**src/rtl/instr_fetch_queue.sv**
```systemverilog
// Instruction queue between I-cache fetch and decode: DEPTH-entry FIFO of {instr, pc} with flush.
// Optional macro IFQ_BYPASS_EN adds a combinational empty-queue bypass from in_* to out_*.
`ifndef WORD_LENGTH
`define WORD_LENGTH 32
`endif

module instr_fetch_queue #(
  parameter int DEPTH = 4,
  parameter int PTR_W = 2,
  parameter int W     = `WORD_LENGTH
) (
  input  logic             clk,
  input  logic             rst,
  input  logic             flush,
  input  logic             in_valid,
  input  logic [W-1:0]     in_instr,
  input  logic [W-1:0]     in_pc,
  output logic             in_ready,
  output logic             out_valid,
  output logic [W-1:0]     out_instr,
  output logic [W-1:0]     out_pc,
  input  logic             out_ready,
  output logic [PTR_W:0]   count
);

  typedef struct packed {
    logic [W-1:0] instr;
    logic [W-1:0] pc;
  } entry_t;

  localparam logic [PTR_W:0] FULL_COUNT = (PTR_W+1)'(DEPTH);

  entry_t             mem_q [DEPTH];
  entry_t             mem_d [DEPTH];
  logic [PTR_W-1:0]   wr_ptr_q, wr_ptr_d;
  logic [PTR_W-1:0]   rd_ptr_q, rd_ptr_d;
  logic [PTR_W:0]     count_q, count_d;

  logic full, empty, clear, bypass, push, pop;

  assign full  = (count_q == FULL_COUNT);
  assign empty = (count_q == '0);
  assign clear = rst | flush;

`ifdef IFQ_BYPASS_EN
  assign bypass = empty & in_valid & ~clear;
`else
  assign bypass = 1'b0;
`endif

  // A bypassed word that decode takes immediately never touches storage.
  assign push = in_valid & ~full & ~clear & ~(bypass & out_ready);
  assign pop  = ~empty & out_ready & ~clear;

  always_comb begin
    mem_d    = mem_q;
    wr_ptr_d = wr_ptr_q;
    rd_ptr_d = rd_ptr_q;
    count_d  = count_q;
    if (clear) begin
      wr_ptr_d = '0;
      rd_ptr_d = '0;
      count_d  = '0;
    end else begin
      if (push) begin
        mem_d[wr_ptr_q] = '{instr: in_instr, pc: in_pc};
        wr_ptr_d        = wr_ptr_q + PTR_W'(1);
      end
      if (pop) begin
        rd_ptr_d = rd_ptr_q + PTR_W'(1);
      end
      count_d = count_q + (PTR_W+1)'(push) - (PTR_W+1)'(pop);
    end
  end

  // NOTE: storage has no reset; only pointers and count define which entries are live.
  always_ff @(posedge clk) begin
    mem_q <= mem_d;
  end

  // NOTE: all state uses non-blocking assignments so every flop samples pre-edge values.
  always_ff @(posedge clk) begin
    if (rst) begin
      wr_ptr_q <= '0;
      rd_ptr_q <= '0;
      count_q  <= '0;
    end else begin
      wr_ptr_q <= wr_ptr_d;
      rd_ptr_q <= rd_ptr_d;
      count_q  <= count_d;
    end
  end

  // NOTE: every output path assigns both fields in all branches, so no latch is inferred.
  always_comb begin
    out_instr = '0;
    out_pc    = '0;
    if (bypass) begin
      out_instr = in_instr;
      out_pc    = in_pc;
    end else if (!empty) begin
      out_instr = mem_q[rd_ptr_q].instr;
      out_pc    = mem_q[rd_ptr_q].pc;
    end
  end

  assign in_ready  = ~full;
  assign out_valid = ~empty | bypass;
  assign count     = count_q;

endmodule

```
**config.mk**
```make
export PLATFORM = asap7
export DESIGN_NAME = instr_fetch_queue
export DESIGN_NICKNAME = d
export VERILOG_FILES = /design/src/rtl/instr_fetch_queue.sv
export SDC_FILE = /design/constraint.sdc
export NUM_CORES = 1
export LEC_CHECK = 0
export ABC_AREA = 0
export BUFFER_PORTS_ARGS = -buffer_cell BUFx2_ASAP7_75t_R
export CORE_MARGIN = 2
export CORE_UTILIZATION = 60
export CORNER = TC
export DETAILED_ROUTE_END_ITERATION = 6
export PLACE_DENSITY = 0.81
export SYNTH_ARGS = -nofsm -noshare
export SYNTH_HDL_FRONTEND = slang
export SYNTH_SLANG_ARGS = --single-unit
```
**constraint.sdc**
```tcl
# times in ps, capacitances in fF
create_clock -name clk -period 460 [get_ports clk]
set_clock_uncertainty 15 [all_clocks]
set_input_delay 69 -clock clk [delete_from_list [all_inputs] [get_ports clk]]
set_output_delay 69 -clock clk [all_outputs]
set_load 0.5 [all_outputs]
```
==> metrics.txt, run 1 <==
Initial Utilization=61.0%; # diodes=0; GRT Total Usage=10.8%; Cell Pwr Density=7560 nW/um2; Setup Viol. Count Final=14; layout cell share with drive strength beyond 1=40.8%; startpoint class of the critical path=register; num rows=64; Reg power frac=52.1%; Die Ht=21.5 um; Inserted Clock Buffers=30; clock share of power=33.7%; maximum vdd drop=0.00205 V; ys flop type=DFFHQNx1; Routed Antenna Nets=0; I/O pins=138; H-tree depth=1; Power Internal=1190 uW; Critical Path RT=376 ps; sw frac=23.8%; failing checks=negative setup slack; CTS tree=done; Setup crit end kind=output pin; reg-to-reg endpoint=count[2]$_SDFF_PP0_; Reg clk slew, reported paths=17 ps; Leak=0.201 uW; crit-path max FO=86; DR vias/cell=8.16; final instance area=206 um2; wire per inst=2.46 um; maxcap violations=0; synthesized area=184 um2; area grow syn2layout=12.1%; HPWL Detailed=2320 um; die area=462 um2; final hold vios=0; post-synthesis xor/xnor area fraction=0.524%; distinct cell type count after synthesis=27; reg2reg path depth=7; number of global-route vias before repair=12700; asr flop ratio synth=0%; Final Core Density=68.3%; pin count of the biggest net entering global routing=130; core area=301 um2; status=finished, violations left; Max Freq=2120 MHz; TritonRoute pass-1 iters=4; r2r startpoint=count[1]$_SDFF_PP0_; first-pass GRT wire length=6620 um; sequential fraction of the synthesis area=41.7%; number of synthesized register bits=263; Max Buffers Root-to-Sink=3; Compound-Gate Fraction of Synth Area=33.2%; drt total wl=4290 um; most frequent cells in the layout=283 x BUFx2, 259 x DFFHQNx1, 173 x AO21x1, 134 x INVx1, 131 x OA21x2; Mapped Cells=1415; commonest non-fill, non-tap cell in the layout=BUFx2; main combinational cell family by area after synthesis=compound AO/OA/AOI/OAI gates; RSZ-0062 raised after global routing=yes; Root Buffer=BUFx4; relative slew slack=36.6%; Post-Syn Area per Cell=0.130 um2; routability cong.=0.524; Final WS setup=-10.7 ps; Chip Width=21.5 um; CP Launch Point=rd_ptr_q[0]$_SDFFE_PP0P_; flop-to-flop setup slack=82 ps; Nets=1664; via count=14200; simple-gate share of the synthesized area=14.3%; P_sw=371 uW; DR iter-0 viols=293; Syn Nets=1485; placed cell areas=188 um2; crit path kind=register to output pin; total gr overflow=0; Hold Crit Class=input pin to register; final period utilization=102%; Clock Latency Late Sink=101 ps; crit path to=out_instr[23]; Post-route DRC=0; adder and majority gate portion of the synthesized area=0.111%; max-slew violations=0; Worst EP arrival=387 ps; Yosys Warn Count=1; min Tclk post-route=471 ps; clock sink count=263; buffers added on ports=137; Slew @ Worst Pin=203 ps; Final Power=1560 uW; Gate power share=14.2%
[cell usage after synthesis (all sizes together) (3+ instances only)]
master  instances  share of area, %
AND2            8              0.44
AND4           65               3.6
AO21          193               9.3
AOI21         130               8.3
BUF           148               6.9
DFFHQN        263                42
INV           137               3.3
NAND2         130               6.2
OA21          131               7.3
OA211         128               8.1
OR3             3              0.14
OR4            64               3.6
XNOR2           6              0.52
[metrics by stage]
step                      worst slack, ps  cells  setup TNS, ps  hold WS [ps]
after floorplan                      70.5   1415              0          48.3
after global routing                -7.30   1744          -60.5         0.850
after detailed placement             82.1   1555              0          49.8
final                               -10.7   1744          -77.2          6.87
after global placement               88.7   1555              0          49.6
after CTS                            1.51   1741              0          3.11
[state kept, by name, indices dropped and copies added (netlist names)]
signal and flops:
rd_ptr_q 2, mem_q 256, wr_ptr_q 2, count 3
[cell type report]
class | count | area, um2
clock buffer | 54 | 7.41
tap | 128 | 3.73
timing repair buffer | 295 | 23.1
sequential | 263 | 76.8
inverter | 137 | 6.04
multi-input combinational | 867 | 89.0
fill | 1590 | 95.4
[worst min-delay path by stage]
stage / startpoint / endpoint / slack [ps] / depth (start not counted)
2_1_floorplan: mem_q[128]$_DFFE_PP_ / mem_q[128]$_DFFE_PP_ / 48 / 2
3_3_place_gp: mem_q[129]$_DFFE_PP_ / mem_q[129]$_DFFE_PP_ / 50 / 2
3_5_place_dp: mem_q[166]$_DFFE_PP_ / mem_q[166]$_DFFE_PP_ / 50 / 2
4_1_cts: in_pc[13] / mem_q[141]$_DFFE_PP_ / 3 / 4
5_1_grt: in_instr[7] / mem_q[167]$_DFFE_PP_ / 0.9 / 4
6_report: in_pc[30] / mem_q[158]$_DFFE_PP_ / 7 / 4
[power groups by stage]
stage	logic, uW	registers (uW)	clock network, uW
2_1_floorplan	171	829	0
3_3_place_gp	196	832	0
3_5_place_dp	199	833	0
4_1_cts	219	811	524
5_1_grt	233	814	548
6_report	222	811	525
[layer usage]
| layer | wire length (um) | GRT usage, % | up-vias | share of wire [%] |
|---|---|---|---|---|
| M4 | 545 | 2.63 | 137 | 13 |
| M6 | 0 | 0 | 0 | 0 |
| M2 | 1490 | 24.8 | 7695 | 35 |
| M1 | - | - | 5314 | - |
| M5 | 145 | 2.20 | 0 | 3.4 |
| M3 | 2110 | 22.4 | 1080 | 49 |
| M7 | 0 | 0 | - | 0 |
[worst max-delay path, cell delays in order, from the launching register on]
cell and delay, ps:
DFFHQNx3 87, BUFx12f 33, NAND2x1 38, OA211x2 34
OA21x2 23, BUFx2 17
[cells by family after synthesis]
kind of cell    count (synthesis)
fa+ha+maj                       1
flops                         263
simple gates                  276
buf+inv                       285
xor+xnor                        6
compound gates                584
[repair_timing]
action,in CTS,in global routing
setup endpoints to repair,0,46
hold endpoints to repair,199,1
gates resized for setup,0,21
hold buffers,132,1
setup buffers,0,1
Note: power is estimated with default switching activity, not from simulation.
==> run 2, diff against run 1 <==
==> constraint.sdc (replaced) <==
# times in ps, capacitances in fF
create_clock -name clk -period 460 [get_ports clk]
set_clock_uncertainty 15 [all_clocks]
set_input_delay 92 -clock clk [delete_from_list [all_inputs] [get_ports clk]]
set_output_delay 92 -clock clk [all_outputs]
set_load 0.5 [all_outputs]
==> metrics.txt, run 2 (synthesis gave the netlist of run 1 again) <==
Critical Path RT=353 ps (-23 ps); H-tree depth=1 (unchanged); Initial Utilization=61.0% (unchanged); Final Instance Count excl. Fillers=1675 (-4.0%); Largest Register=mem_q; startpoint class of the critical path=register; Nets=1601 (-3.8%); area grow syn2layout=9.45%; HPWL Detailed=2280 um (-1.8%); I/O pins=138 (unchanged); reg2reg path depth=3 (-4); Root Buffer=BUFx4; P_sw=363 uW (-2.2%); Clock Latency Late Sink=102 ps (about the same); DR iter-0 viols=259 (-12%); drt total wl=4110 um (-4.3%); Routed Antenna Nets=0 (unchanged); DR vias/cell=8.23 (+0.85%); flip-flop count of the largest register after layout=256 (unchanged); buffers added on ports=137 (unchanged); placed cell count=1558 (+0.19%); Setup Viol. Count Final=0 (-14); total gr overflow=0 (unchanged); min Tclk post-route=460 ps (-10.8 ps); Reg power frac=53.2% (+1.1 points); Hold WS=11.1 ps (+4.27 ps); reg-to-reg endpoint=mem_q[177]$_DFFE_PP_; Final WS setup=0.145 ps (+10.8 ps); Die Ht=21.5 um (unchanged); clock share of power=32.9% (-0.8 points); Leak=0.197 uW (-1.8%); crit path kind=register to output pin; crit-path max FO=77 (-10%); layout cell share with drive strength beyond 1=37.8% (-3.0 points); num rows=64 (unchanged); CTS tree=done; Gate power share=13.9% (-0.3 points); sw frac=23.8% (about the same); flop-to-flop setup slack=93 ps (+11 ps); commonest non-fill, non-tap cell in the layout=DFFHQNx1; GRT Total Usage=10.2% (-0.56 points); Post-route DRC=0 (unchanged); core area=301 um2 (unchanged); most frequent cells in the layout=259 x DFFHQNx1, 213 x BUFx2, 173 x AO21x1, 134 x INVx1, 131 x OA21x2; maxcap violations=0 (unchanged); r2r startpoint=wr_ptr_q[1]$_SDFFE_PP0P_; # diodes=0 (unchanged); TNS Setup=0 ps (+77.2 ps); maximum vdd drop=0.00213 V (+3.9%); CP Launch Point=rd_ptr_q[0]$_SDFFE_PP0P_; final hold vios=0 (unchanged); wire per inst=2.45 um (-0.39%); relative slew slack=-20.2% (-57 points); clock sink count=263 (unchanged); failing checks=max-slew violations; Worst EP arrival=353 ps (-34 ps); Hold Crit Class=input pin to register; Reg clk slew, reported paths=17 ps (about the same); crit path to=out_instr[5]; status=finished, violations left; max-slew violations=55 (+55); Slew @ Worst Pin=385 ps (+182 ps); number of global-route vias before repair=12100 (-4.1%); Inserted Clock Buffers=31 (+3.3%); Power Internal=1160 uW (-2.3%); Cell Pwr Density=7570 nW/um2 (+0.10%); Max Buffers Root-to-Sink=3 (unchanged); Setup crit end kind=output pin; via count=13800 (-3.1%); final period utilization=100% (-2.4 points); TritonRoute pass-1 iters=4 (unchanged); Max Freq=2170 MHz (+2.4%); pin count of the biggest net entering global routing=89 (-32%); Place WS=86.3 ps (+4.17 ps); die area=462 um2 (unchanged); Chip Width=21.5 um (unchanged); RSZ-0062 raised after global routing=yes; first-pass GRT wire length=6280 um (-5.1%); routability cong.=0.541 (+3.3%)
[run 2: changes by cell type in the layout (fill, tap and decap cells not counted), sizes merged]
| cell | delta |
|---|---|
| CKINVDC | +1 |
| BUF | -70 |
[run 2: per-stage QoR]
stage | cell area [um2] | utilization, % | total power, uW
6_report | 201 | 66.7 | 1520
5_1_grt | 201 | 66.7 | 1560
4_1_cts | 199 | 66.1 | 1520
3_5_place_dp | 188 | 62.4 | 1030
3_3_place_gp | 188 | 62.4 | 1030
2_1_floorplan | 184 | - | 1000
[run 2: area by class of cell]
type	instances	area [um2]
clock buffers	48	6.75
clock inverters	1	0.321
fillers	1593	100
inverters	137	6.04
multi-input cells	867	88.6
flip-flops and latches	263	76.8
well taps	128	3.73
repair buffers	231	18.9
[run 2: what timing repair did]
| item | in CTS | in global routing |
|---|---|---|
| endpoints found under the setup margin | 12 | 57 |
| pin swaps | 0 | 1 |
| hold buffers | 55 | 9 |
| setup buffers | 0 | 2 |
| resized for setup | 2 | 15 |
| hold endpoints to repair | 105 | 15 |
| cloned | 0 | 2 |
[run 2: power groups by stage]
stage,Clock (uW),Combinational (uW),Sequential (uW)
floorplan,0,171,829
global placement,0,197,832
detailed placement,0,200,833
CTS,502,209,811
global route,525,222,813
finish,501,211,811
[run 2: worst min path at each step]
stage / cells past startpoint / start / to / slack [ps]
floorplan: 2 / mem_q[128]$_DFFE_PP_ / mem_q[128]$_DFFE_PP_ / 48
detailed placement: 2 / mem_q[145]$_DFFE_PP_ / mem_q[145]$_DFFE_PP_ / 50
CTS: 2 / in_pc[13] / mem_q[205]$_DFFE_PP_ / 0.02
global placement: 2 / mem_q[156]$_DFFE_PP_ / mem_q[156]$_DFFE_PP_ / 49
finish: 3 / flush / rd_ptr_q[1]$_SDFFE_PP0P_ / 11
global route: 3 / flush / wr_ptr_q[1]$_SDFFE_PP0P_ / 5
[run 2: critical path, stage by stage, from the launching register on]
cell,delay (ps)
DFFHQNx3,73
BUFx6f,25
BUFx12f,27
NAND2x1,29
OA211x2,30
OA21x2,21
BUFx2,18
[run 2: layer usage]
layer	vias to the layer above	wire, um	GRT usage, %
M1	5182	-	-
M2	7556	1490	23.1
M3	924	2020	21.5
M4	117	466	2.66
M5	0	128	2.13
M6	0	0	0
M7	-	0	0
==> run 3, diff against run 2 <==
- clock period: 460 -> 595 ps (I/O delays scaled with it)
==> metrics.txt, run 3 (synthesis gave the netlist of run 1 again) <==
worst hold path startpoint=in_pc[26]; CTS resizes=0 (-2); Largest Register=mem_q; # diodes=0 (unchanged); Gate power share=12.9% (-1.0 points); P_sw=289 uW (-20%); reg2reg path depth=4 (+1); startpoint class of the critical path=register; Slew @ Worst Pin=247 ps (-137 ps); Clock Latency Late Sink=102 ps (about the same); GRT Total Usage=10.5% (+0.27 points); Hold Crit Class=input pin to register; clock share of power=35.1% (+2.2 points); H-tree depth=1 (unchanged); Setup Viol. Count Final=0 (unchanged); Routed Antenna Nets=0 (unchanged); CP max stage cell=DFFHQNx3; Nets=1527 (-4.6%); Setup crit end kind=output pin; core area=301 um2 (unchanged); postcts setup bufs=0 (unchanged); hold endpoint=mem_q[218]$_DFFE_PP_; Inserted Clock Buffers=31 (unchanged); total gr overflow=0 (unchanged); pin count of the biggest net entering global routing=111 (+25%); via count=13400 (-3.1%); Final WS setup=56.7 ps (+56.5 ps); TNS Setup=0 ps (unchanged); most frequent cells in the layout=259 x DFFHQNx1, 173 x AO21x1, 144 x BUFx2, 134 x INVx1, 131 x OA21x2; number of global-route vias before repair=11900 (-1.8%); HPWL Detailed=2270 um (-0.32%); DR vias/cell=8.30 (+0.92%); crit-path max FO=110 (+43%); flip-flop count of the largest register after layout=256 (unchanged); clock sink count=263 (unchanged); flop-to-flop setup slack=192 ps (+99 ps); I/O pins=138 (unchanged); reg-to-reg endpoint=mem_q[233]$_DFFE_PP_; Die Ht=21.5 um (unchanged); Power Internal=914 uW (-21%); relative slew slack=22.7% (+43 points); hold path depth=2 (-1); layout cell share with drive strength beyond 1=34.8% (-3.0 points); buffers added on ports=137 (unchanged); status=complete, no violations; final hold vios=0 (unchanged); Post-route DRC=0 (unchanged); die area=462 um2 (unchanged); final instance area=195 um2 (-3.1%); CTS tree=done; Worst EP arrival=404 ps (+51 ps); maxcap violations=0 (unchanged); maximum vdd drop=0.00194 V (-9.0%); min Tclk post-route=538 ps; Critical Path RT=461 ps (+108 ps); Max Buffers Root-to-Sink=3 (unchanged); CP max stage delay=75 ps (+2 ps); Cell Pwr Density=6170 nW/um2 (-18%); DR iter-0 viols=250 (-3.5%); final period utilization=90.5%; Final Core Density=64.7% (-2.0 points); Reg power frac=52.1% (-1.1 points); placed cell areas=187 um2 (-0.56%); sw frac=24.0% (+0.15 points); num rows=64 (unchanged); first-pass GRT wire length=6330 um (+0.86%); drt total wl=4180 um (+1.6%); cells along the critical path=BUFx10, NAND2x1, OA211x2, OA21x2, BUFx2; Place WS=163 ps (+76.3 ps); max-slew violations=0 (-100%); commonest non-fill, non-tap cell in the layout=DFFHQNx1; area grow syn2layout=6.09%; TritonRoute pass-1 iters=4 (unchanged); RSZ-0062 raised after global routing=no; Chip Width=21.5 um (unchanged); r2r startpoint=wr_ptr_q[1]$_SDFFE_PP0P_; crit path kind=register to output pin; Max Freq=1860 MHz; hold buffer count at cts=0 (-100%); wire per inst=2.59 um (+5.8%); Initial Utilization=61.0% (unchanged); Reg clk slew, reported paths=17 ps (about the same); Root Buffer=BUFx4; routability cong.=0.522 (-3.5%); Leak=0.188 uW (-4.8%); Hold WS=25.9 ps (+14.7 ps)
-- run 3: final cells by class --
cell class / instances / area [um2]
fill: 1604 / 106
clock buffer: 55 / 7.70
inverter: 137 / 6.04
clock inverter: 2 / 0.146
timing repair buffer: 157 / 12.1
multi-input combinational: 867 / 88.4
tap: 128 / 3.73
sequential: 263 / 76.8
-- run 3: through the flow --
stage | std cells | total power (uW)
3_5_place_dp | 1552 | 798
3_3_place_gp | 1552 | 795
4_1_cts | 1609 | 1200
6_report | 1609 | 1200
2_1_floorplan | 1415 | 774
5_1_grt | 1609 | 1230
-- run 3: worst max-delay path by stage --
stage | slack [ps] | end | from | depth (start not counted)
3_5_place_dp | 163 | mem_q[174]$_DFFE_PP_ | rst | 6
3_3_place_gp | 167 | mem_q[174]$_DFFE_PP_ | rst | 6
2_1_floorplan | 165 | count[2]$_SDFF_PP0_ | rst | 11
4_1_cts | 71 | out_pc[31] | rd_ptr_q[1]$_SDFFE_PP0P_ | 4
6_report | 57 | out_instr[8] | rd_ptr_q[0]$_SDFFE_PP0P_ | 5
5_1_grt | 58 | out_instr[7] | rd_ptr_q[1]$_SDFFE_PP0P_ | 4
-- run 3: power by group through the flow --
stage	Sequential (uW)	Combinational, uW	Clock (uW)
5_1_grt	628	163	439
2_1_floorplan	641	133	0
3_5_place_dp	644	154	0
4_1_cts	627	155	422
6_report	626	155	422
3_3_place_gp	643	152	0
-- run 3: worst max-delay path, delay by kind of cell, from the launching register on --
family	cells	cell delay, ps
buf+inv	2	56
simple gates	1	45
flops	1	75
compound gates	2	56
-- run 3: routing by layer --
metal	track usage, %	share of wire, %	up-vias	wire length, um
M7	0	0	-	0
M6	0	0	0	0
M5	2.72	4.3	2	178
M4	2.87	12	133	504
M3	21.1	48	934	2010
M2	24.2	35	7247	1480
M1	-	-	5042	-
